This run uses the ASAP7 PDK with modified .lib files. The gates' delay, capacitance and power values were changed, so the results differ from those of the original ASAP7. The other PDK files (.lef, .gds, wire RC) are unchanged.

--- config.mk ---
export PLATFORM = asap7
export DESIGN_NAME = seq_arith_unit
export DESIGN_NICKNAME = d
export VERILOG_FILES = /design/src/rtl/seq_arith_unit.sv
export SDC_FILE = /design/constraint.sdc
export NUM_CORES = 1
export LEC_CHECK = 0
export BUFFER_PORTS_ARGS = -buffer_cell BUFx2_ASAP7_75t_R
export CORE_MARGIN = 1
export CORE_UTILIZATION = 66
export CORNER = WC
export DETAILED_ROUTE_END_ITERATION = 10
export PLACE_DENSITY_LB_ADDON = 0.08
export SETUP_SLACK_MARGIN = 20.0
export SLEW_MARGIN = 20
export SYNTH_ARGS = -nofsm -noshare
export SYNTH_HDL_FRONTEND = slang
export SYNTH_SLANG_ARGS = --single-unit
export WC_NLDM_LIB_FILES = /design/modified/asap7sc7p5t_AO_RVT_SS_nldm_211120.lib /design/modified/asap7sc7p5t_INVBUF_RVT_SS_nldm_220122.lib /design/modified/asap7sc7p5t_OA_RVT_SS_nldm_211120.lib /design/modified/asap7sc7p5t_SIMPLE_RVT_SS_nldm_211120.lib /design/modified/asap7sc7p5t_SEQ_RVT_SS_nldm_220123.lib
--- constraint.sdc ---
# times in ps, capacitances in fF
create_clock -name i_clk -period 840 [get_ports i_clk]
set_input_delay 126 -clock i_clk [delete_from_list [all_inputs] [get_ports i_clk]]
set_output_delay 126 -clock i_clk [all_outputs]
set_load 5 [all_outputs]
--- src/rtl/seq_arith_unit.sv ---
// Signed M-bit arithmetic unit: ADD/SUB/SLT/ABS finish in one cycle; MUL/DIV/REM iterate for M cycles.
// Results and status are registered and held. o_done pulses for one cycle on each completion.
module seq_arith_unit #(
   parameter int N = 3,
   parameter int M = 8
) (
   input  logic         i_clk,
   input  logic         i_reset,
   input  logic         i_start,
   input  logic [N-1:0] i_op,
   input  logic [M-1:0] i_arg_A,
   input  logic [M-1:0] i_arg_B,
   output logic         o_busy,
   output logic         o_done,
   output logic [M-1:0] o_result,
   output logic [3:0]   o_status
);

   localparam int CW = $clog2(M + 1);

   localparam logic [N-1:0] OP_ADD  = N'(0);
   localparam logic [N-1:0] OP_SUB  = N'(1);
   localparam logic [N-1:0] OP_SLT  = N'(2);
   localparam logic [N-1:0] OP_ABS  = N'(3);
   localparam logic [N-1:0] OP_MUL  = N'(4);
   localparam logic [N-1:0] OP_DIV  = N'(5);
   localparam logic [N-1:0] OP_REM  = N'(6);
   localparam logic [N-1:0] OP_RSVD = N'(7);

   typedef enum logic {IDLE, RUN} state_t;

   state_t          state, state_nxt;
   logic [CW-1:0]   cnt;

   // Iterative datapath: wq is the multiplier (shifting right) or the dividend/quotient (shifting left)
   logic            is_mul, is_rem, neg_res, neg_a;
   logic [M-1:0]    wq;
   logic [2*M-1:0]  acc, mcand;
   logic [M:0]      rem_r, dvsr;

   logic            accept, is_iter, is_err, go_run;
   logic [M:0]      a_ext, b_ext, mag_a, mag_b;
   logic [M-1:0]    sum, diff, sc_res;
   logic            sc_ovf;

   logic [2*M-1:0]  acc_nxt, prod;
   logic [M:0]      r_sh, r_nxt;
   logic            r_ge;
   logic [M-1:0]    q_nxt, fin_res;
   logic            fin_ovf;

   function automatic logic [3:0] mk_status(input logic [M-1:0] r, input logic ovf);
      return {1'b0, (r == '0), ovf, r[M-1]};
   endfunction

   // Operand decode and magnitudes (M+1 bits so that -2^(M-1) has a representable magnitude)
   always_comb begin
      accept  = (state == IDLE) && i_start;
      is_iter = (i_op == OP_MUL) || (i_op == OP_DIV) || (i_op == OP_REM);
      is_err  = (i_op >= OP_RSVD) ||
                (((i_op == OP_DIV) || (i_op == OP_REM)) && (i_arg_B == '0));
      go_run  = accept && is_iter && !is_err;
      a_ext   = {i_arg_A[M-1], i_arg_A};
      b_ext   = {i_arg_B[M-1], i_arg_B};
      mag_a   = i_arg_A[M-1] ? (~a_ext + (M+1)'(1)) : a_ext;
      mag_b   = i_arg_B[M-1] ? (~b_ext + (M+1)'(1)) : b_ext;
   end

   always_comb begin
      sum    = i_arg_A + i_arg_B;
      diff   = i_arg_A - i_arg_B;
      sc_res = '0;
      sc_ovf = 1'b0;
      case (i_op)
         OP_ADD: begin
            sc_res = sum;
            sc_ovf = (i_arg_A[M-1] == i_arg_B[M-1]) && (sum[M-1] != i_arg_A[M-1]);
         end
         OP_SUB: begin
            sc_res = diff;
            sc_ovf = (i_arg_A[M-1] != i_arg_B[M-1]) && (diff[M-1] != i_arg_A[M-1]);
         end
         OP_SLT: sc_res = {{(M-1){1'b0}}, ($signed(i_arg_A) < $signed(i_arg_B))};
         OP_ABS: begin
            sc_res = mag_a[M-1:0];
            sc_ovf = mag_a[M-1];
         end
         default: ;
      endcase
   end

   // One shift-add / restoring-division step, plus sign application for the final step
   always_comb begin
      acc_nxt = acc + (wq[0] ? mcand : '0);
      r_sh    = (rem_r << 1) | {{M{1'b0}}, wq[M-1]};
      r_ge    = (r_sh >= dvsr);
      r_nxt   = r_ge ? (r_sh - dvsr) : r_sh;
      q_nxt   = {wq[M-2:0], r_ge};
      prod    = neg_res ? (~acc_nxt + (2*M)'(1)) : acc_nxt;
      if (is_mul) begin
         fin_res = prod[M-1:0];
         fin_ovf = (prod[2*M-1:M-1] != '0) && (prod[2*M-1:M-1] != '1);
      end else if (is_rem) begin
         fin_res = neg_a ? (~r_nxt[M-1:0] + M'(1)) : r_nxt[M-1:0];
         fin_ovf = 1'b0;
      end else begin
         fin_res = neg_res ? (~q_nxt + M'(1)) : q_nxt;
         fin_ovf = !neg_res && q_nxt[M-1];
      end
   end

   always_ff @(posedge i_clk) begin
      if (i_reset) state <= IDLE;
      else         state <= state_nxt;
   end

   always_comb begin
      state_nxt = state;
      case (state)
         IDLE: if (go_run) state_nxt = RUN;
         RUN:  if (cnt == CW'(1)) state_nxt = IDLE;
         default: state_nxt = IDLE;
      endcase
   end

   always_comb begin
      o_busy = (state == RUN);
   end

   always_ff @(posedge i_clk) begin
      if (i_reset) begin
         cnt      <= '0;
         o_done   <= 1'b0;
         o_result <= '0;
         o_status <= 4'b0000;
         is_mul   <= 1'b0;
         is_rem   <= 1'b0;
         neg_res  <= 1'b0;
         neg_a    <= 1'b0;
         wq       <= '0;
         acc      <= '0;
         mcand    <= '0;
         rem_r    <= '0;
         dvsr     <= '0;
      end else begin
         o_done <= 1'b0;
         if (go_run) begin
            cnt     <= CW'(M);
            is_mul  <= (i_op == OP_MUL);
            is_rem  <= (i_op == OP_REM);
            neg_res <= i_arg_A[M-1] ^ i_arg_B[M-1];
            neg_a   <= i_arg_A[M-1];
            wq      <= (i_op == OP_MUL) ? mag_b[M-1:0] : mag_a[M-1:0];
            mcand   <= {{(M-1){1'b0}}, mag_a};
            acc     <= '0;
            rem_r   <= '0;
            dvsr    <= mag_b;
         end else if (accept) begin
            o_done   <= 1'b1;
            o_result <= is_err ? '0 : sc_res;
            o_status <= is_err ? 4'b1000 : mk_status(sc_res, sc_ovf);
         end else if (state == RUN) begin
            cnt   <= cnt - CW'(1);
            acc   <= acc_nxt;
            mcand <= mcand << 1;
            rem_r <= r_nxt;
            wq    <= is_mul ? (wq >> 1) : q_nxt;
            if (cnt == CW'(1)) begin
               o_done   <= 1'b1;
               o_result <= fin_res;
               o_status <= mk_status(fin_res, fin_ovf);
            end
         end
      end
   end

endmodule

--- asap7_excerpts/config.mk ---
# Some lines of asap7/config.mk
# A value set with ?= is a default, which the design's own settings replace.
export DONT_USE_CELLS          = *x1p*_ASAP7* *xp*_ASAP7*
export DONT_USE_CELLS          += SDF* ICG*
export IO_PLACER_H             ?= M4
export IO_PLACER_V             ?= M5
export MIN_ROUTING_LAYER       ?= M2
export MIN_CLK_ROUTING_LAYER   ?= M4
export MAX_ROUTING_LAYER       ?= M7
--- asap7_excerpts/tech.lef ---
# Some lines of asap7/lef/asap7_tech_1x_201209.lef
LAYER M1
  TYPE ROUTING ;
  DIRECTION VERTICAL ;
  PITCH 0.036 ;
  WIDTH 0.018 ;
END M1
LAYER M2
  TYPE ROUTING ;
  DIRECTION HORIZONTAL ;
  WIDTH 0.018 ;
  PITCH 0.045 0.036 ;
END M2
LAYER M3
  TYPE ROUTING ;
  DIRECTION VERTICAL ;
  PITCH 0.036 ;
  WIDTH 0.018 ;
END M3
LAYER M4
  TYPE ROUTING ;
  DIRECTION HORIZONTAL ;
  PITCH 0.048 ;
  WIDTH 0.024 ;
END M4
LAYER M5
  TYPE ROUTING ;
  DIRECTION VERTICAL ;
  PITCH 0.048 ;
  WIDTH 0.024 ;
END M5
LAYER M6
  TYPE ROUTING ;
  DIRECTION HORIZONTAL ;
  PITCH 0.064 ;
  WIDTH 0.032 ;
END M6
LAYER M7
  TYPE ROUTING ;
  DIRECTION VERTICAL ;
  PITCH 0.064 ;
  WIDTH 0.032 ;
  TYPE ROUTING ;
  DIRECTION VERTICAL ;
END M7
# Some lines of asap7/lef/asap7sc7p5t_28_R_1x_220121a.lef
SITE asap7sc7p5t
  CLASS CORE ;
  SIZE 0.054 BY 0.270 ;
END asap7sc7p5t
--- asap7_excerpts/setRC.tcl ---
# Some lines of asap7/setRC.tcl
# kohm/um and fF/um, for estimates until the routed wires are extracted.
set_layer_rc -layer M2 -resistance 4.62311E-02 -capacitance 1.84542E-01
set_layer_rc -layer M3 -resistance 3.63251E-02 -capacitance 1.53955E-01
set_layer_rc -layer M4 -resistance 2.03083E-02 -capacitance 1.89434E-01
set_layer_rc -layer M5 -resistance 1.93005E-02 -capacitance 1.71593E-01
set_layer_rc -layer M6 -resistance 1.18619E-02 -capacitance 1.76146E-01
set_layer_rc -layer M7 -resistance 1.25311E-02 -capacitance 1.47030E-01
set_wire_rc -signal -resistance 3.23151E-02 -capacitance 1.73323E-01
set_wire_rc -clock -resistance 5.13971E-02 -capacitance 1.44549E-01
--- asap7_excerpts/modified/cells.lib ---
/* Modified .lib (not the original ASAP7 values) */
/* Excerpt of the modified library that the flow read. It holds, for a selection of cell families,
   the type with the most total area after synthesis (run 1). It also covers part of the worst setup
   path after layout (run 1). Some of that path's arcs have their delay table, with only the index
   points near the path's slews and loads. Where several tables fit an arc's edges, the slowest sets
   its delay; tables that set no delay on this path are left out. Further tables are examples, with
   their first few index points only. Units and nominal conditions, the same in each file, are given
   once. Other cells, attributes and tables are omitted. */
/* /design/modified/asap7sc7p5t_AO_RVT_SS_nldm_211120.lib (modified) */
library (asap7sc7p5t_AO_RVT_SS_nldm_211120) {
  delay_model : table_lookup;
  capacitive_load_unit (1,ff);
  leakage_power_unit : "1pW";
  time_unit : "1ps";
  voltage_unit : "1V";
  input_threshold_pct_fall : 50;
  input_threshold_pct_rise : 50;
  nom_voltage : 0.63;
  output_threshold_pct_fall : 50;
  output_threshold_pct_rise : 50;
  slew_lower_threshold_pct_fall : 10;
  slew_lower_threshold_pct_rise : 10;
  slew_upper_threshold_pct_fall : 90;
  slew_upper_threshold_pct_rise : 90;
  lu_table_template (delay_template_7x7_x1) {
    variable_1 : input_net_transition;
    variable_2 : total_output_net_capacitance;
  }
  power_lut_template (power_template_7x7_x1) {
    variable_1 : input_transition_time;
    variable_2 : total_output_net_capacitance;
  }
  cell (AO21x1_ASAP7_75t_R) {
    area : 0.08748;
    leakage_power () {
      value : 1946.6;
    }
    pin (Y) {
      direction : output;
      function : "(A1 * A2) + (B)";
      max_capacitance : 46.08;
      internal_power () {
        related_pin : "B";
        when : "(!A1 * !A2)";
        rise_power (power_template_7x7_x1) {
          index_1 ("5, 10");
          index_2 ("0.72, 1.44");
          values ( \
            "0.156878, 0.162024", \
            "0.152334, 0.157679" \
          );
        }
      }
    }
    pin (A1) {
      direction : input;
      capacitance : 0.519651;
    }
    pin (A2) {
      direction : input;
      capacitance : 0.533535;
    }
    pin (B) {
      direction : input;
      capacitance : 0.534432;
    }
  }
  cell (AO32x1_ASAP7_75t_R) {
    area : 0.11664;
    pin (Y) {
      direction : output;
      function : "(A1 * A2 * A3) + (B1 * B2)";
      max_capacitance : 46.08;
      timing () {
        related_pin : "A1";
        timing_sense : positive_unate;
        timing_type : combinational;
        when : "(A2 * A3 * B1 * !B2)";
        cell_rise (delay_template_7x7_x1) {
          index_1 ("10, 20, 40");
          index_2 ("5.76, 11.52");
          values ( \
            "62.078, 95.4441", \
            "64.843, 98.2071", \
            "70.3282, 103.708" \
          );
        }
      }
    }
    pin (A1) {
      direction : input;
      capacitance : 0.471648;
    }
    pin (A2) {
      direction : input;
      capacitance : 0.386683;
    }
    pin (A3) {
      direction : input;
      capacitance : 0.435466;
    }
    pin (B1) {
      direction : input;
      capacitance : 0.419546;
    }
    pin (B2) {
      direction : input;
      capacitance : 0.376825;
    }
  }
}
/* /design/modified/asap7sc7p5t_INVBUF_RVT_SS_nldm_220122.lib (modified) */
library (asap7sc7p5t_INVBUF_RVT_SS_nldm_211120) {
  lu_table_template (delay_template_7x7_x1) {
    variable_1 : input_net_transition;
    variable_2 : total_output_net_capacitance;
  }
  cell (BUFx2_ASAP7_75t_R) {
    area : 0.0729;
    leakage_power () {
      value : 1244.69;
    }
    pin (Y) {
      direction : output;
      function : "A";
      max_capacitance : 92.16;
      timing () {
        related_pin : "A";
        timing_sense : positive_unate;
        timing_type : combinational;
        cell_rise (delay_template_7x7_x1) {
          index_1 ("5, 10, 20");
          index_2 ("1.44, 2.88");
          values ( \
            "19.0375, 23.1697", \
            "20.5173, 24.668", \
            "23.3197, 27.4329" \
          );
        }
      }
    }
    pin (A) {
      direction : input;
      capacitance : 0.572345;
    }
  }
  cell (INVx1_ASAP7_75t_R) {
    area : 0.04374;
    leakage_power () {
      value : 671.8;
    }
    pin (Y) {
      direction : output;
      function : "!A";
      max_capacitance : 46.08;
      timing () {
        related_pin : "A";
        timing_sense : negative_unate;
        timing_type : combinational;
        cell_fall (delay_template_7x7_x1) {
          index_1 ("10, 20, 40, 80");
          index_2 ("0.72, 1.44");
          values ( \
            "7.42849, 9.9715", \
            "9.85776, 12.7748", \
            "13.2925, 17.4148", \
            "17.9262, 23.8686" \
          );
        }
      }
    }
    pin (A) {
      direction : input;
      capacitance : 0.613492;
    }
  }
}
/* /design/modified/asap7sc7p5t_OA_RVT_SS_nldm_211120.lib (modified) */
library (asap7sc7p5t_OA_RVT_SS_nldm_211120) {
  lu_table_template (delay_template_7x7_x1) {
    variable_1 : input_net_transition;
    variable_2 : total_output_net_capacitance;
  }
  cell (OA21x2_ASAP7_75t_R) {
    area : 0.10206;
    leakage_power () {
      value : 2845.08;
    }
    pin (Y) {
      direction : output;
      function : "(A1 * B) + (A2 * B)";
      max_capacitance : 92.16;
      timing () {
        related_pin : "A1";
        timing_sense : positive_unate;
        timing_type : combinational;
        cell_rise (delay_template_7x7_x1) {
          index_1 ("5, 10");
          index_2 ("1.44, 2.88");
          values ( \
            "22.648, 26.9996", \
            "23.7963, 28.154" \
          );
        }
      }
    }
    pin (A1) {
      direction : input;
      capacitance : 0.466835;
    }
    pin (A2) {
      direction : input;
      capacitance : 0.494061;
    }
    pin (B) {
      direction : input;
      capacitance : 0.483763;
    }
  }
}
/* /design/modified/asap7sc7p5t_SIMPLE_RVT_SS_nldm_211120.lib (modified) */
library (asap7sc7p5t_SIMPLE_RVT_SS_nldm_211120) {
  lu_table_template (delay_template_7x7_x1) {
    variable_1 : input_net_transition;
    variable_2 : total_output_net_capacitance;
  }
  power_lut_template (power_template_7x7_x1) {
    variable_1 : input_transition_time;
    variable_2 : total_output_net_capacitance;
  }
  cell (AND2x2_ASAP7_75t_R) {
    area : 0.08748;
    leakage_power () {
      value : 1761.6;
    }
    pin (Y) {
      direction : output;
      function : "(A * B)";
      max_capacitance : 92.16;
    }
    pin (A) {
      direction : input;
      capacitance : 0.451971;
    }
    pin (B) {
      direction : input;
      capacitance : 0.495292;
    }
  }
  cell (AND3x1_ASAP7_75t_R) {
    area : 0.08748;
    pin (Y) {
      direction : output;
      function : "(A * B * C)";
      max_capacitance : 46.08;
      timing () {
        related_pin : "B";
        timing_sense : positive_unate;
        timing_type : combinational;
        cell_rise (delay_template_7x7_x1) {
          index_1 ("80, 160");
          index_2 ("0.72, 1.44, 2.88");
          values ( \
            "29.8339, 33.4876, 39.7726", \
            "36.6755, 40.4608, 46.8551" \
          );
        }
      }
    }
    pin (A) {
      direction : input;
      capacitance : 0.554155;
    }
    pin (B) {
      direction : input;
      capacitance : 0.516244;
    }
    pin (C) {
      direction : input;
      capacitance : 0.515446;
    }
  }
  cell (FAx1_ASAP7_75t_R) {
    area : 0.20412;
    leakage_power () {
      value : 2414.22;
    }
    pin (CON) {
      direction : output;
      function : "(!A * !B) + (!A * !CI) + (!B * !CI)";
      max_capacitance : 46.08;
      timing () {
        related_pin : "CI";
        timing_sense : negative_unate;
        timing_type : combinational;
        when : "(!A * B)";
        cell_rise (delay_template_7x7_x1) {
          index_1 ("10, 20");
          index_2 ("0.72, 1.44, 2.88");
          values ( \
            "16.9998, 22.5195, 33.286", \
            "18.5675, 24.0912, 34.9118" \
          );
        }
      }
    }
    pin (SN) {
      direction : output;
      function : "(A * B * !CI) + (A * !B * CI) + (!A * B * CI) + (!A * !B * !CI)";
      max_capacitance : 46.08;
    }
    pin (A) {
      direction : input;
      capacitance : 1.54691;
    }
    pin (B) {
      direction : input;
      capacitance : 1.69259;
    }
    pin (CI) {
      direction : input;
      capacitance : 1.28441;
    }
  }
  cell (NAND2x1_ASAP7_75t_R) {
    area : 0.08748;
    leakage_power () {
      value : 938.308;
    }
    pin (Y) {
      direction : output;
      function : "(!A) + (!B)";
      max_capacitance : 46.08;
      timing () {
        related_pin : "A";
        timing_sense : negative_unate;
        timing_type : combinational;
        cell_fall (delay_template_7x7_x1) {
          index_1 ("20, 40");
          index_2 ("0.72, 1.44");
          values ( \
            "9.54376, 11.7691", \
            "11.9121, 14.5792" \
          );
        }
      }
    }
    pin (A) {
      direction : input;
      capacitance : 0.767666;
    }
    pin (B) {
      direction : input;
      capacitance : 0.767289;
    }
  }
  cell (NOR2x1_ASAP7_75t_R) {
    area : 0.08748;
    leakage_power () {
      value : 825.043;
    }
    pin (Y) {
      direction : output;
      function : "(!A * !B)";
      max_capacitance : 46.08;
    }
    pin (A) {
      direction : input;
      capacitance : 1.08124;
    }
    pin (B) {
      direction : input;
      capacitance : 1.099;
    }
  }
  cell (NOR3x1_ASAP7_75t_R) {
    area : 0.16038;
    pin (Y) {
      direction : output;
      function : "(!A * !B * !C)";
      max_capacitance : 46.08;
      timing () {
        related_pin : "C";
        timing_sense : negative_unate;
        timing_type : combinational;
        cell_rise (delay_template_7x7_x1) {
          index_1 ("20, 40, 80");
          index_2 ("0.72, 1.44");
          values ( \
            "13.5658, 16.4908", \
            "15.7954, 18.9897", \
            "18.2945, 22.0208" \
          );
        }
      }
    }
    pin (A) {
      direction : input;
      capacitance : 1.42215;
    }
    pin (B) {
      direction : input;
      capacitance : 1.37856;
    }
    pin (C) {
      direction : input;
      capacitance : 1.32667;
    }
  }
  cell (OR3x1_ASAP7_75t_R) {
    area : 0.08748;
    leakage_power () {
      value : 973.409;
    }
    pin (Y) {
      direction : output;
      function : "(A) + (B) + (C)";
      max_capacitance : 46.08;
    }
    pin (A) {
      direction : input;
      capacitance : 0.527212;
    }
    pin (B) {
      direction : input;
      capacitance : 0.490467;
    }
    pin (C) {
      direction : input;
      capacitance : 0.490967;
    }
  }
  cell (OR5x1_ASAP7_75t_R) {
    area : 0.11664;
    pin (Y) {
      direction : output;
      function : "(A) + (B) + (C) + (D) + (E)";
      max_capacitance : 46.08;
      timing () {
        related_pin : "C";
        timing_sense : positive_unate;
        timing_type : combinational;
        cell_fall (delay_template_7x7_x1) {
          index_1 ("10, 20, 40, 80");
          index_2 ("0.72, 1.44");
          values ( \
            "40.9651, 45.2153", \
            "42.0775, 46.3167", \
            "44.108, 48.3599", \
            "48.008, 52.2892" \
          );
        }
      }
    }
    pin (A) {
      direction : input;
      capacitance : 0.463736;
    }
    pin (B) {
      direction : input;
      capacitance : 0.417349;
    }
    pin (C) {
      direction : input;
      capacitance : 0.415866;
    }
    pin (D) {
      direction : input;
      capacitance : 0.417095;
    }
    pin (E) {
      direction : input;
      capacitance : 0.452803;
    }
  }
  cell (XNOR2x2_ASAP7_75t_R) {
    area : 0.16038;
    leakage_power () {
      value : 2623.97;
    }
    pin (Y) {
      direction : output;
      function : "(A * B) + (!A * !B)";
      max_capacitance : 92.16;
      internal_power () {
        related_pin : "B";
        when : "!A";
        rise_power (power_template_7x7_x1) {
          index_1 ("5, 10");
          index_2 ("1.44, 2.88, 5.76");
          values ( \
            "0.573108, 0.581285, 0.5892", \
            "0.567864, 0.575869, 0.583814" \
          );
        }
      }
    }
    pin (A) {
      direction : input;
      capacitance : 0.703709;
    }
    pin (B) {
      direction : input;
      capacitance : 0.669857;
    }
  }
  cell (XOR2x2_ASAP7_75t_R) {
    area : 0.16038;
    pin (Y) {
      direction : output;
      function : "(A * !B) + (!A * B)";
      max_capacitance : 92.16;
      timing () {
        related_pin : "B";
        timing_sense : negative_unate;
        timing_type : combinational;
        when : "A";
        cell_fall (delay_template_7x7_x1) {
          index_1 ("10, 20");
          index_2 ("1.44, 2.88");
          values ( \
            "26.0804, 28.9743", \
            "27.684, 30.5826" \
          );
        }
      }
    }
    pin (A) {
      direction : input;
      capacitance : 0.660859;
    }
    pin (B) {
      direction : input;
      capacitance : 0.702902;
    }
  }
}
/* /design/modified/asap7sc7p5t_SEQ_RVT_SS_nldm_220123.lib (modified) */
library (asap7sc7p5t_SEQ_RVT_SS_nldm_220123) {
  lu_table_template (delay_template_7x7) {
    variable_1 : input_net_transition;
    variable_2 : total_output_net_capacitance;
  }
  power_lut_template (passive_power_template_7x1) {
    variable_1 : input_transition_time;
  }
  cell (DFFHQNx1_ASAP7_75t_R) {
    area : 0.2916;
    leakage_power () {
      value : 3777.89;
    }
    pin (QN) {
      direction : output;
      function : "IQN";
      max_capacitance : 46.08;
      timing () {
        related_pin : "CLK";
        timing_sense : non_unate;
        timing_type : rising_edge;
        cell_fall (delay_template_7x7) {
          index_1 ("10, 20, 40");
          index_2 ("0.72, 1.44, 2.88");
          values ( \
            "60.8503, 67.9917, 79.2499", \
            "63.9625, 71.1039, 82.3539", \
            "69.8377, 76.9756, 88.2283" \
          );
        }
      }
    }
    pin (CLK) {
      direction : input;
      capacitance : 0.442172;
      internal_power () {
        when : "(!D * !QN)";
        fall_power (passive_power_template_7x1) {
          index_1 ("5, 10");
          values ( \
            "0.600232, 0.597435" \
          );
        }
      }
    }
    pin (D) {
      direction : input;
      capacitance : 0.519479;
    }
    ff (IQN,IQNN) {
      clocked_on : "CLK";
      next_state : "!D";
    }
  }
}
(results with the modified .lib)
---- Use of the excerpt's cells after synthesis (run 1) ----
cells by type
  library cell      count  total area (µm²)
  DFFHQNx1          77     22.453
  XNOR2x2           75     12.028
  AO21x1            84     7.348
  OA21x2            61     6.226
  NAND2x1           68     5.949
  BUFx2             72     5.249
  AND2x2            55     4.811
  NOR2x1            49     4.287
  INVx1             91     3.980
  FAx1              14     2.858
  AND3x1            32     2.799
  OR3x1             32     2.799
  XOR2x2            15     2.406
  AO32x1            9      1.050
  OR5x1             6      0.700
  NOR3x1            4      0.642
  other types (31)  184    23.357
  all cells         928    108.942

---- Worst setup path after layout (run 1), arc by arc ----
Extracted parasitics: loads include the wires, and delays are computed at the effective capacitance, not at the whole load.
start of the path
  path kind ............................... flip-flop to flip-flop
  clock arrival at the launching flip-flop .. 73.9 ps
arc by arc
  library cell  timing arc  transitions   input wire delay (ps)  input slew (ps)  fanout  load capacitance (fF)  arc delay (ps)  arrival at the output (ps)
  DFFHQNx1      CLK to QN   rise to fall  0.0                    32.1             3       2.15                   80.1            154.0
  INVx1         A to Y      fall to rise  0.1                    41.6             2       1.51                   20.4            174.6
  NAND2x1       A to Y      rise to fall  0.1                    24.0             1       1.38                   12.1            186.7
  FAx1          CI to CON   fall to rise  0.1                    19.3             1       0.70                   18.3            205.1
  INVx1         A to Y      rise to fall  0.0                    33.4             1       1.41                   15.7            220.8
  FAx1          CI to CON   fall to rise  0.1                    16.6             2       2.21                   29.3            250.2
  MAJx2         C to Y      rise to rise  0.1                    55.2             3       2.44                   28.9            279.3
  AO221x1       B2 to Y     rise to rise  0.2                    16.6             3       1.99                   41.3            320.8
  AO32x1        A1 to Y     rise to rise  0.1                    35.5             10      7.50                   78.3            399.2
  AND3x1        B to Y      rise to rise  1.8                    107.2            1       0.60                   31.5            432.6
  AO21x1        B to Y      rise to rise  0.0                    12.3             7       5.49                   47.8            480.4
  AO21x1        A2 to Y     rise to rise  0.4                    78.2             1       0.94                   39.2            520.0
  XOR2x2        B to Y      rise to fall  0.1                    19.8             1       0.75                   26.2            546.4
  AO222x2       A2 to Y     fall to fall  0.1                    9.6              2       1.76                   61.9            608.3
  OR5x1         C to Y      fall to fall  0.3                    25.7             1       1.41                   46.7            655.3
  NOR3x1        C to Y      fall to rise  0.1                    20.3             1       1.11                   15.2            670.5
  AO31x2        A3 to Y     rise to rise  0.1                    23.2             1       0.73                   28.6            699.2
end of the path
  data arrival time ....................... 699.3 ps
  data required time ...................... 898.1 ps
  setup slack ............................. 198.8 ps

(results with the modified .lib)
==> results of run 1 <==
==> state kept, by name, indices dropped and copies added, names as in the netlist <==
register  cells
cnt           4
o_status      4
dvsr          8
wq            8
is_rem        1
o_busy        1
o_result      7
neg_res       1
o_done        1
acc          16
mcand        16
rem_r         8
neg_a         1
is_mul        1
==> worst max path at each step <==
stage                        endpoint  slack [ps]  cells past startpoint
after floorplan           o_status[2]         250                     16
after global placement    o_status[2]         203                     22
after detailed placement  o_status[2]         194                     22
after CTS                 o_status[2]         204                     16
after global routing      o_status[2]         180                     16
final                     o_status[2]         199                     16
==> stage by stage <==
step / utilization, % / hold slack [ps]
global placement: 66.7 / 76.4
CTS: 68.0 / 76.7
floorplan: - / 70.9
finish: 68.0 / 76.4
global route: 68.0 / 80.7
detailed placement: 66.7 / 75.0
==> cells in the final DEF (no fill, tap or decap), drive strengths merged, types with 5 or more instances in the layout <==
master / count
FA: 14
XOR2: 15
AOI21: 10
MAJ: 12
DFFHQN: 77
OR3: 32
NAND2: 68
AOI211: 7
AND3: 32
INV: 98
OA211: 41
OR2: 32
OR4: 5
BUF: 48
AO31: 5
OA21: 61
AO32: 9
OR5: 6
NOR2: 49
OA22: 9
AND4: 6
AO21: 84
OAI21: 14
AND2: 55
XNOR2: 76
==> where the power goes <==
group	total, W	internal (W)	switching (W)
registers	0.000135	0.000124	0.00000996
logic	0.000163	0.000104	0.0000577
clock network	0.0000895	0.0000542	0.0000352
==> cell families after synthesis <==
logic type / count (synthesis) / synth area share [%]
and+or+nand+nor: 295 / 24.6
AOI/OAI and AO/OA: 266 / 27.9
buffers and inverters: 173 / 9.40
xor gates and xnor gates: 91 / 13.4
DFF: 77 / 20.6
adders and majority gates: 26 / 4.07
==> worst reg2reg max path, delay by kind of cell (launching register included) <==
family	cells	stage delay [ps]
flip-flops	1	80
AO/OA/AOI/OAI	6	298
buffers and inverters	2	36
XOR/XNOR	1	26
AND/OR/NAND/NOR	4	108
adder cells (fa/ha/maj)	3	77
==> layout make-up <==
cell class	count	area [um^2]	share of cell area, %
Clock inverter	6	0.773	0.699
Inverter	93	4.10	3.71
Timing Repair Buffer	38	2.78	2.52
Tap cell	94	2.74	2.48
Clock buffer	10	1.36	1.23
Sequential cell	77	22.5	20.3
Multi-Input combinational cell	678	76.3	69.0
==> layer usage <==
layer / wire (um) / share of wire [%] / vias up / track usage (%)
M5: 47 / 2.1 / 2 / 2.77
M4: 232 / 10 / 32 / 2.91
M2: 811 / 37 / 4346 / 28.1
M1: - / - / 3047 / -
M7: 0 / 0 / - / 0
M6: 3 / 0.14 / 0 / 0
M3: 1120 / 50 / 524 / 25.2
==> run_results.csv, run 1 <==
group,metric,value,unit
sta,worstMarginPinSlew,226,ps
clock_network,clock-sinks,77,
outcome,status,"finished clean",
logic_synthesis,synthCells,928,
grt,grt_pass1_wl,3540,um
routing,dr.pass1.iters,4,
worst_setup_path,critPathLaunch,"dvsr[0]",
routing,ant_nets,0,
sta,slew_violations,0,
clock_network,cts_root_buf,"BUFx4",
logic_synthesis,synthTopCellsByCount,"91 x INVx1, 84 x AO21x1, 77 x DFFHQNx1, 75 x XNOR2x2, 72 x BUFx2",
worst_setup_path,cp.required,898,ps
sta,setup_viol,0,
grt,grt_pass1_vias,7322,
cells_and_area,drive_gt1_share,41.9,%
floorplan,io_pins,36,
grt,grt_usage,12.2,%
routing,totalWireLength,2210,um
min_path,worstHoldStart,"o_result[4]",
worst_setup_path,cp_data_arrival_time,699,ps
worst_setup_path,crit_family,"compound AO/OA/AOI/OAI gates",
clock_network,clk_latency,74,ps
worst_setup_path,cp_num_buf_inv,2,
sta,fin_tns_setup,0,ps
sta,slew_headroom,29.5,%
clock_network,cts_max_level,3,
cells_and_area,final_cells,996,
logic_synthesis,netlist_area,109,um^2
routing,drc_errors,0,
worst_setup_path,critPathMaxFanout,10,
pwr,power.density,3500,nW/um^2
cells_and_area,antennaDiodeCount,0,
worst_setup_path,crit_type,"register to register",
routing,wl_per_cell,2.22,um
floorplan,initial_utilization,67.1,%
logic_synthesis,async_reset_ff_share,0,%
cells_and_area,synthToLayoutAreaGrowth,1.42,%
floorplan,die_height,14.8,um
logic_synthesis,yosysTopAreaCellShare,20.6,%
logic_synthesis,ys_types,47,
clock_network,clk_pin_slew,33,ps
logic_synthesis,yosys-top-cells-area,"DFFHQNx1 21%, XNOR2x2 11%, AO21x1 6.7%",
sta,period_share,76.3,%
place,place_area,108,um^2
pwr,power,0.000387,W
place,numPortBuffers,35,
logic_synthesis,synth-seq-cells,77,
cells_and_area,fin_area,110,um^2
worst_setup_path,reg2reg_slack,199,ps
cells_and_area,nets,933,
worst_setup_path,critPathMaxStageDelay,80,ps
place,placed_cells,980,
floorplan,die_w,14.8,um
place,gp_congestion,0.574,
clock_network,numCtsBuffers,9,
flow_run,maxCapViolCount,0,
grt,grt_max_degree,41,
min_path,min_to,"o_result[4]",
grt,grt_overflow,0,
routing,num_vias,7951,
pwr,p_leak,1340,nW
floorplan,row_count,47,
min_path,min_path_type,"register to register",
sta,period_needed,641,ps
pwr,ir_worst_vdd,1.44,mV
worst_setup_path,critPathSlowestCell,"DFFHQNx1",
logic_synthesis,synth_most_common_cell,"INVx1",
cells_and_area,fill_cells,894,
sta,hold_viol_final,0,
worst_setup_path,worstRegToRegCells,16,
place,hpwl,1680,um
sta,rsz0062_at_grt,"false",
clock_network,ctsLongestPathBuffers,2,
logic_synthesis,synth_top_flop_cell,"DFFHQNx1",
floorplan,core,162,um^2
floorplan,die_area,220,um^2
min_path,min_path_cells,1,
routing,drt_iter0_markers,200,
worst_setup_path,critPathCaptureType,"register",
sta,fin_worst_skew,5.44,ps
sta,fin_ws,199,ps
logic_synthesis,synth_area_per_cell,0.117,um^2
logic_synthesis,synth-seq-area-share,20.6,%
worst_setup_path,setup.worst_path.start_class,"register",
logic_synthesis,yosys_warnings,1,
place,dp_slack,194,ps
clock_network,cts_tree,"done",
worst_setup_path,cp_cell_sequence,"INVx1 > NAND2x1 > FAx1 > INVx1 > FAx1 > MAJx2 > AO221x1 > AO32x1 > AND3x1 > AO21x1 > AO21x1 > XOR2x2 > AO222x2 > OR5x1 > NOR3x1 > AO31x2",
logic_synthesis,syn-num-nets,964,
worst_setup_path,timing.rr.end,"o_status[2]",
logic_synthesis,yosysTopAreaCell,"DFFHQNx1",
sta,fmax,1.56,GHz
clock_network,ctsHoldBuffers,0,
worst_setup_path,worstReg2RegStart,"dvsr[0]",
routing,vias_per_cell,7.98,
clock_network,cts-resized-gates,0,
clock_network,postCtsSetupBuffers,0,
No activity file was read; power rests on OpenSTA's default activity.
==> run 2, diff against run 1 <==
--- a/config.mk
+++ b/config.mk
@@ -7,7 +7,7 @@
 export LEC_CHECK = 0
 export BUFFER_PORTS_ARGS = -buffer_cell BUFx2_ASAP7_75t_R
 export CORE_MARGIN = 1
-export CORE_UTILIZATION = 66
+export CORE_UTILIZATION = 63
 export CORNER = WC
 export DETAILED_ROUTE_END_ITERATION = 10
 export PLACE_DENSITY_LB_ADDON = 0.08
==> constraint.sdc (replaced) <==
# times in ps, capacitances in fF
create_clock -name i_clk -period 660 [get_ports i_clk]
set_input_delay 99 -clock i_clk [delete_from_list [all_inputs] [get_ports i_clk]]
set_output_delay 99 -clock i_clk [all_outputs]
set_load 5 [all_outputs]
(results with the modified .lib)
==> run 2 against run 1 <==
  * Sequential share of layout area decreased by 0.15 points
  * Utilization decreased by 2.6 points
  * Cell area increased by 0.75%
  * Clock skew increased by 1.3 ps
  * Sequential power increased by 24%
  * Critical path depth unchanged
  * Final cell count increased by 1.3%
  * Count of clock-buffer cells in the layout increased by 2
  * Combinational power increased by 33%
  * Highest routed layer is now M5
  * Non-clock buffer count increased by 11
  * Total power increased by 30%
  * Critical endpoint unchanged
  * Largest cell class unchanged
==> run_results.csv, run 2 (same netlist as run 1, synthesis figures left out) <==
group,metric,value,unit
outcome,status,"finished clean",
routing,num_vias,7986,
sta,fin_worst_skew,6.78,ps
pwr,swShare,25.4,%
clock_network,clk_pin_slew,30,ps
floorplan,row_count,48,
clock_network,ctsHoldBuffers,0,
pwr,ir_worst_vdd,1.82,mV
clock_network,cts_tree,"done",
sta,worstMarginPinSlew,205,ps
routing,drt_iter0_markers,177,
pwr,p_switching,0.000128,W
worst_setup_path,worstReg2RegStart,"dvsr[0]",
routing,ant_nets,0,
worst_setup_path,cp_data_arrival_time,677,ps
min_path,worstHoldStart,"o_result[4]",
cells_and_area,antennaDiodeCount,0,
pwr,p_leak,1350,nW
sta,fin_ws,39.3,ps
worst_setup_path,crit_type,"register to register",
floorplan,die_height,15.2,um
clock_network,clock-sinks,77,
clock_network,numCtsBuffers,9,
sta,setup_viol,0,
worst_setup_path,critPathCaptureType,"register",
pwr,pwr-share-comb,43.0,%
grt,grt_pass1_vias,7351,
sta,hold_viol_final,0,
sta,rsz0062_at_grt,"false",
pwr,internal_power,0.000374,W
worst_setup_path,cp.required,716,ps
cells_and_area,nets,944,
sta,fin_tns_setup,0,ps
floorplan,io_pins,36,
place,hpwl,1710,um
floorplan,initial_utilization,64.1,%
routing,vias_per_cell,7.91,
place,gp_congestion,0.624,
routing,wl_per_cell,2.22,um
clock_network,ctsLongestPathBuffers,2,
cells_and_area,fin_util,65.5,%
pwr,pwr-share-clk,23.7,%
routing,totalWireLength,2240,um
worst_setup_path,setup.worst_path.start_class,"register",
floorplan,die_area,230,um^2
cells_and_area,reg.largest.list,"acc: 16 flops, mcand: 16 flops",
clock_network,clk_latency,75,ps
worst_setup_path,reg2reg_slack,39,ps
floorplan,die_w,15.2,um
cells_and_area,fill_cells,912,
grt,grt_overflow,0,
sta,slew_headroom,35.8,%
floorplan,core,170,um^2
cells_and_area,synthToLayoutAreaGrowth,2.18,%
routing,dr.pass1.iters,4,
pwr,power.density,4520,nW/um^2
sta,slew_violations,0,
pwr,p_seq_share,33.4,%
sta,period_share,94.0,%
cells_and_area,final_cell_mix,"91 x INVx1, 83 x AO21x1, 75 x XNOR2x2, 75 x DFFHQNx1, 68 x NAND2x1",
cells_and_area,final_common_cell,"INVx1",
routing,drc_errors,0,
worst_setup_path,critPathMaxFanout,8,
grt,grt_max_degree,60,
sta,period_needed,621,ps
place,dp_slack,25.3,ps
grt,grt_usage,12.0,%
place,numPortBuffers,35,
cells_and_area,drive_gt1_share,42.8,%
min_path,min_path_type,"register to register",
worst_setup_path,critPathLaunch,"dvsr[0]",
flow_run,maxCapViolCount,0,
sta,fmax,1.61,GHz
clock_network,cts_root_buf,"BUFx4",
grt,grt_pass1_wl,3560,um
clock_network,cts_max_level,3,
-- run 2: cell types whose count changed in the layout (fill, tap and decap cells not counted), sizes merged --
cell,previous run,this run
CKINVDC,1,0
BUF,48,61
INV,98,97
-- run 2: per-stage QoR --
stage / cells / total power [W] / hold slack, ps / area, um^2
after floorplan: 928 / 0.000376 / 70.9 / 109
after global placement: 989 / 0.000382 / 74.2 / 109
after detailed placement: 989 / 0.000384 / 73.2 / 109
after CTS: 1005 / 0.000499 / 74.2 / 111
after global routing: 1009 / 0.000514 / 74.6 / 111
final: 1009 / 0.000503 / 73.6 / 111
-- run 2: power by group through the flow --
stage                     clock network (W)  logic, W  registers (W)
after floorplan                           0  0.000205       0.000170
after global placement                    0  0.000209       0.000173
after detailed placement                  0  0.000211       0.000173
after CTS                          0.000120  0.000211       0.000168
after global routing               0.000123  0.000223       0.000168
final                              0.000119  0.000216       0.000168
-- run 2: repair_timing --
action / 4_1_cts / 5_1_grt
endpoints found under the setup margin: 0 / 1
setup buffers: 0 / 4
resized for setup: 0 / 2
-- run 2: path summary, 6_finish.rpt --
check | end | cells after the start
setup reg to reg | o_status[2] | 16
hold reg to reg | o_result[4] | 1
hold / removal | o_result[4] | 1
setup / recovery | o_status[2] | 16
-- run 2: worst max-delay path, stage by stage (launching register included) --
cell and delay, ps:
DFFHQNx1 78, INVx1 18, NAND2x1 17, FAx1 15, INVx1 15, FAx1 22, MAJx2 31, AO221x1 48
AO32x2 70, AO21x1 39, XNOR2x1 33, AO21x1 37, XOR2x2 26, AO222x2 62, OR5x1 46, NOR3x1 15
AO31x2 28
-- run 2: area by class of cell --
type	count	area, um^2	area share, %
multi-input combinational	678	76.3	68.5
sequential	77	22.5	20.2
clock inverter	4	0.321	0.288
inverter	93	4.10	3.68
clock buffer	12	1.63	1.47
timing repair buffer	49	3.70	3.33
tap	96	2.80	2.51
-- run 2: metal layers --
| metal | GRT usage, % | wire length [um] |
|---|---|---|
| M5 | 2.26 | 47 |
| M2 | 25.4 | 795 |
| M3 | 27.5 | 1220 |
| M6 | 0 | 0 |
| M4 | 2.50 | 170 |
| M7 | 0 | 0 |
==> run 3, diff against run 2 <==
--- a/config.mk
+++ b/config.mk
@@ -7,10 +7,11 @@
 export LEC_CHECK = 0
 export BUFFER_PORTS_ARGS = -buffer_cell BUFx2_ASAP7_75t_R
 export CORE_MARGIN = 1
-export CORE_UTILIZATION = 63
+export CORE_UTILIZATION = 66
 export CORNER = WC
 export DETAILED_ROUTE_END_ITERATION = 10
 export PLACE_DENSITY_LB_ADDON = 0.08
+export RECOVER_POWER = 25
 export SETUP_SLACK_MARGIN = 20.0
 export SLEW_MARGIN = 20
 export SYNTH_ARGS = -nofsm -noshare
==> constraint.sdc (replaced) <==
# times in ps, capacitances in fF
create_clock -name i_clk -period 798 [get_ports i_clk]
set_input_delay 119.7 -clock i_clk [delete_from_list [all_inputs] [get_ports i_clk]]
set_output_delay 119.7 -clock i_clk [all_outputs]
set_load 5 [all_outputs]
(results with the modified .lib)
==> run 3 against run 2 <==
  * Count of clock-buffer cells in the layout is 3 lower
  * Clock skew shrank 0.87 ps
  * First-iteration DRC count up 5.6%
  * Utilization up 2.3 points
  * Critical path type unchanged
  * Highest routed layer unchanged
==> run_results.csv, run 3 (same netlist as run 1, synthesis figures left out) <==
group,metric,value,unit
sta,slew_violations,0,
min_path,min_to,"o_result[1]",
worst_setup_path,cp_data_arrival_time,699,ps
worst_setup_path,critPathCaptureType,"register",
routing,num_vias,7965,
pwr,power.density,3550,nW/um^2
cells_and_area,nets,933,
grt,grt_pass1_wl,3470,um
sta,slew_headroom,26.3,%
worst_setup_path,worstRegToRegCells,15,
clock_network,cts-resized-gates,0,
worst_setup_path,cp_cell_sequence,"NAND2x1 > FAx1 > INVx1 > FAx1 > MAJx2 > AO221x1 > AO32x1 > NAND2x1 > AO21x1 > AO21x1 > XOR2x2 > AO222x2 > OR5x1 > NOR3x1 > AO31x2",
sta,rsz0062_at_grt,"false",
worst_setup_path,critPathMaxStageDelay,91,ps
place,gp_congestion,0.579,
floorplan,core,162,um^2
place,numPortBuffers,35,
worst_setup_path,setup.worst_path.start_class,"register",
outcome,status,"finished clean",
worst_setup_path,critPathMaxFanout,10,
min_path,min_path_cells,3,
sta,fin_worst_skew,5.91,ps
worst_setup_path,cp_num_buf_inv,1,
clock_network,numCtsBuffers,9,
worst_setup_path,reg2reg_slack,157,ps
grt,grt_usage,11.9,%
cells_and_area,final_common_cell,"INVx1",
cells_and_area,drive_gt1_share,41.9,%
cells_and_area,fill_cells,862,
min_path,min_path_type,"register to register",
worst_setup_path,worstReg2RegStart,"wq[7]",
clock_network,cts_root_buf,"BUFx4",
floorplan,row_count,47,
cells_and_area,fin_area,110,um^2
clock_network,clk_pin_slew,33,ps
grt,grt_max_degree,42,
clock_network,ctsHoldBuffers,0,
routing,ant_nets,0,
worst_setup_path,cp.required,857,ps
routing,wl_m3,1120,um
clock_network,postCtsSetupBuffers,0,
floorplan,die_w,14.8,um
sta,setup_viol,0,
clock_network,cts_tree,"done",
routing,wl_m4,201,um
flow_run,maxCapViolCount,0,
floorplan,die_area,220,um^2
min_path,worstHoldStart,"o_result[1]",
clock_network,cts_max_level,3,
cells_and_area,antennaDiodeCount,0,
worst_setup_path,timing.rr.end,"o_status[2]",
sta,worstMarginPinSlew,236,ps
routing,drt_iter0_markers,187,
pwr,ir_worst_vdd,1.52,mV
worst_setup_path,crit_family,"compound AO/OA/AOI/OAI gates",
clock_network,ctsLongestPathBuffers,2,
pwr,p_leak,1330,nW
routing,wl_m2,850,um
routing,drc_errors,0,
worst_setup_path,crit_type,"register to register",
worst_setup_path,critPathSlowestCell,"DFFHQNx1",
sta,hold_viol_final,0,
routing,dr.pass1.iters,4,
cells_and_area,synthToLayoutAreaGrowth,0.936,%
floorplan,initial_utilization,67.1,%
cells_and_area,final_cell_mix,"91 x INVx1, 84 x AO21x1, 75 x XNOR2x2, 75 x DFFHQNx1, 68 x NAND2x1",
grt,grt_overflow,0,
floorplan,die_height,14.8,um
grt,grt_pass1_vias,7207,
sta,fmax,1.56,GHz
place,hpwl,1660,um
routing,vias_per_cell,8.00,
floorplan,io_pins,36,
worst_setup_path,path_depth,15,
cells_and_area,reg.largest.list,"acc: 16 flops, mcand: 16 flops",
place,place_area,108,um^2
sta,fin_tns_setup,0,ps
clock_network,clk_latency,75,ps
clock_network,clock-sinks,77,
routing,wl_per_cell,2.21,um
sta,period_needed,641,ps
sta,period_share,80.3,%
routing,totalWireLength,2210,um
-- run 3: cell types whose count changed in the layout (fill, tap and decap cells not counted), sizes merged --
cell and delta:
BUF -14, INV +3
-- run 3: metal layers --
layer / vias to the layer above / part of all wire [%] / GRT usage, %
M2: 4404 / 39 / 28.0
M6: 0 / 0 / 0
M5: 0 / 1.5 / 2.20
M3: 477 / 51 / 24.9
M7: - / 0 / 0
M4: 37 / 9.1 / 2.08
M1: 3047 / - / -
-- run 3: worst max-delay path by stage --
| stage | from | to |
|---|---|---|
| 6_report | wq[7] | o_status[2] |
| 5_1_grt | dvsr[0] | o_status[2] |
| 4_1_cts | wq[7] | o_status[2] |
| 3_5_place_dp | i_arg_A[0] | o_status[2] |
| 3_3_place_gp | i_arg_A[0] | o_status[2] |
| 2_1_floorplan | wq[7] | o_status[2] |
-- run 3: report_power, final --
group | leakage [nW] | switching (W) | internal [W]
Clock | 20.9 | 0.0000384 | 0.0000384
Sequential | 244 | 0.0000104 | 0.000131
Combinational | 1070 | 0.0000612 | 0.000110
-- run 3: layout make-up --
class / instances / area (um^2) / share of cell area (%)
Clock buffer: 9 / 0.919 / 0.835
Clock inverter: 7 / 0.685 / 0.623
Multi-Input combinational cell: 678 / 76.3 / 69.3
Sequential cell: 77 / 22.5 / 20.4
Inverter: 93 / 4.10 / 3.73
Timing Repair Buffer: 38 / 2.78 / 2.53
Tap cell: 94 / 2.74 / 2.49
-- run 3: stage by stage --
stage	hold slack, ps	total power (W)	cells	utilization [%]	worst slack [ps]
6_report	76.6	0.000390	996	67.7	157
5_1_grt	80.8	0.000399	996	67.7	139
4_1_cts	77.1	0.000389	996	67.7	162
3_5_place_dp	75.8	0.000316	980	66.7	158
3_3_place_gp	76.7	0.000315	980	66.7	168
2_1_floorplan	70.9	0.000311	928	-	208
-- run 3: worst reg2reg max path, delay by kind of cell, from the launching register on --
kind,cells,stage delay (ps)
xor gates and xnor gates,1,26
DFF,1,91
and+or+nand+nor,4,114
AOI/OAI and AO/OA,6,309
buffers and inverters,1,15
adders and majority gates,3,68
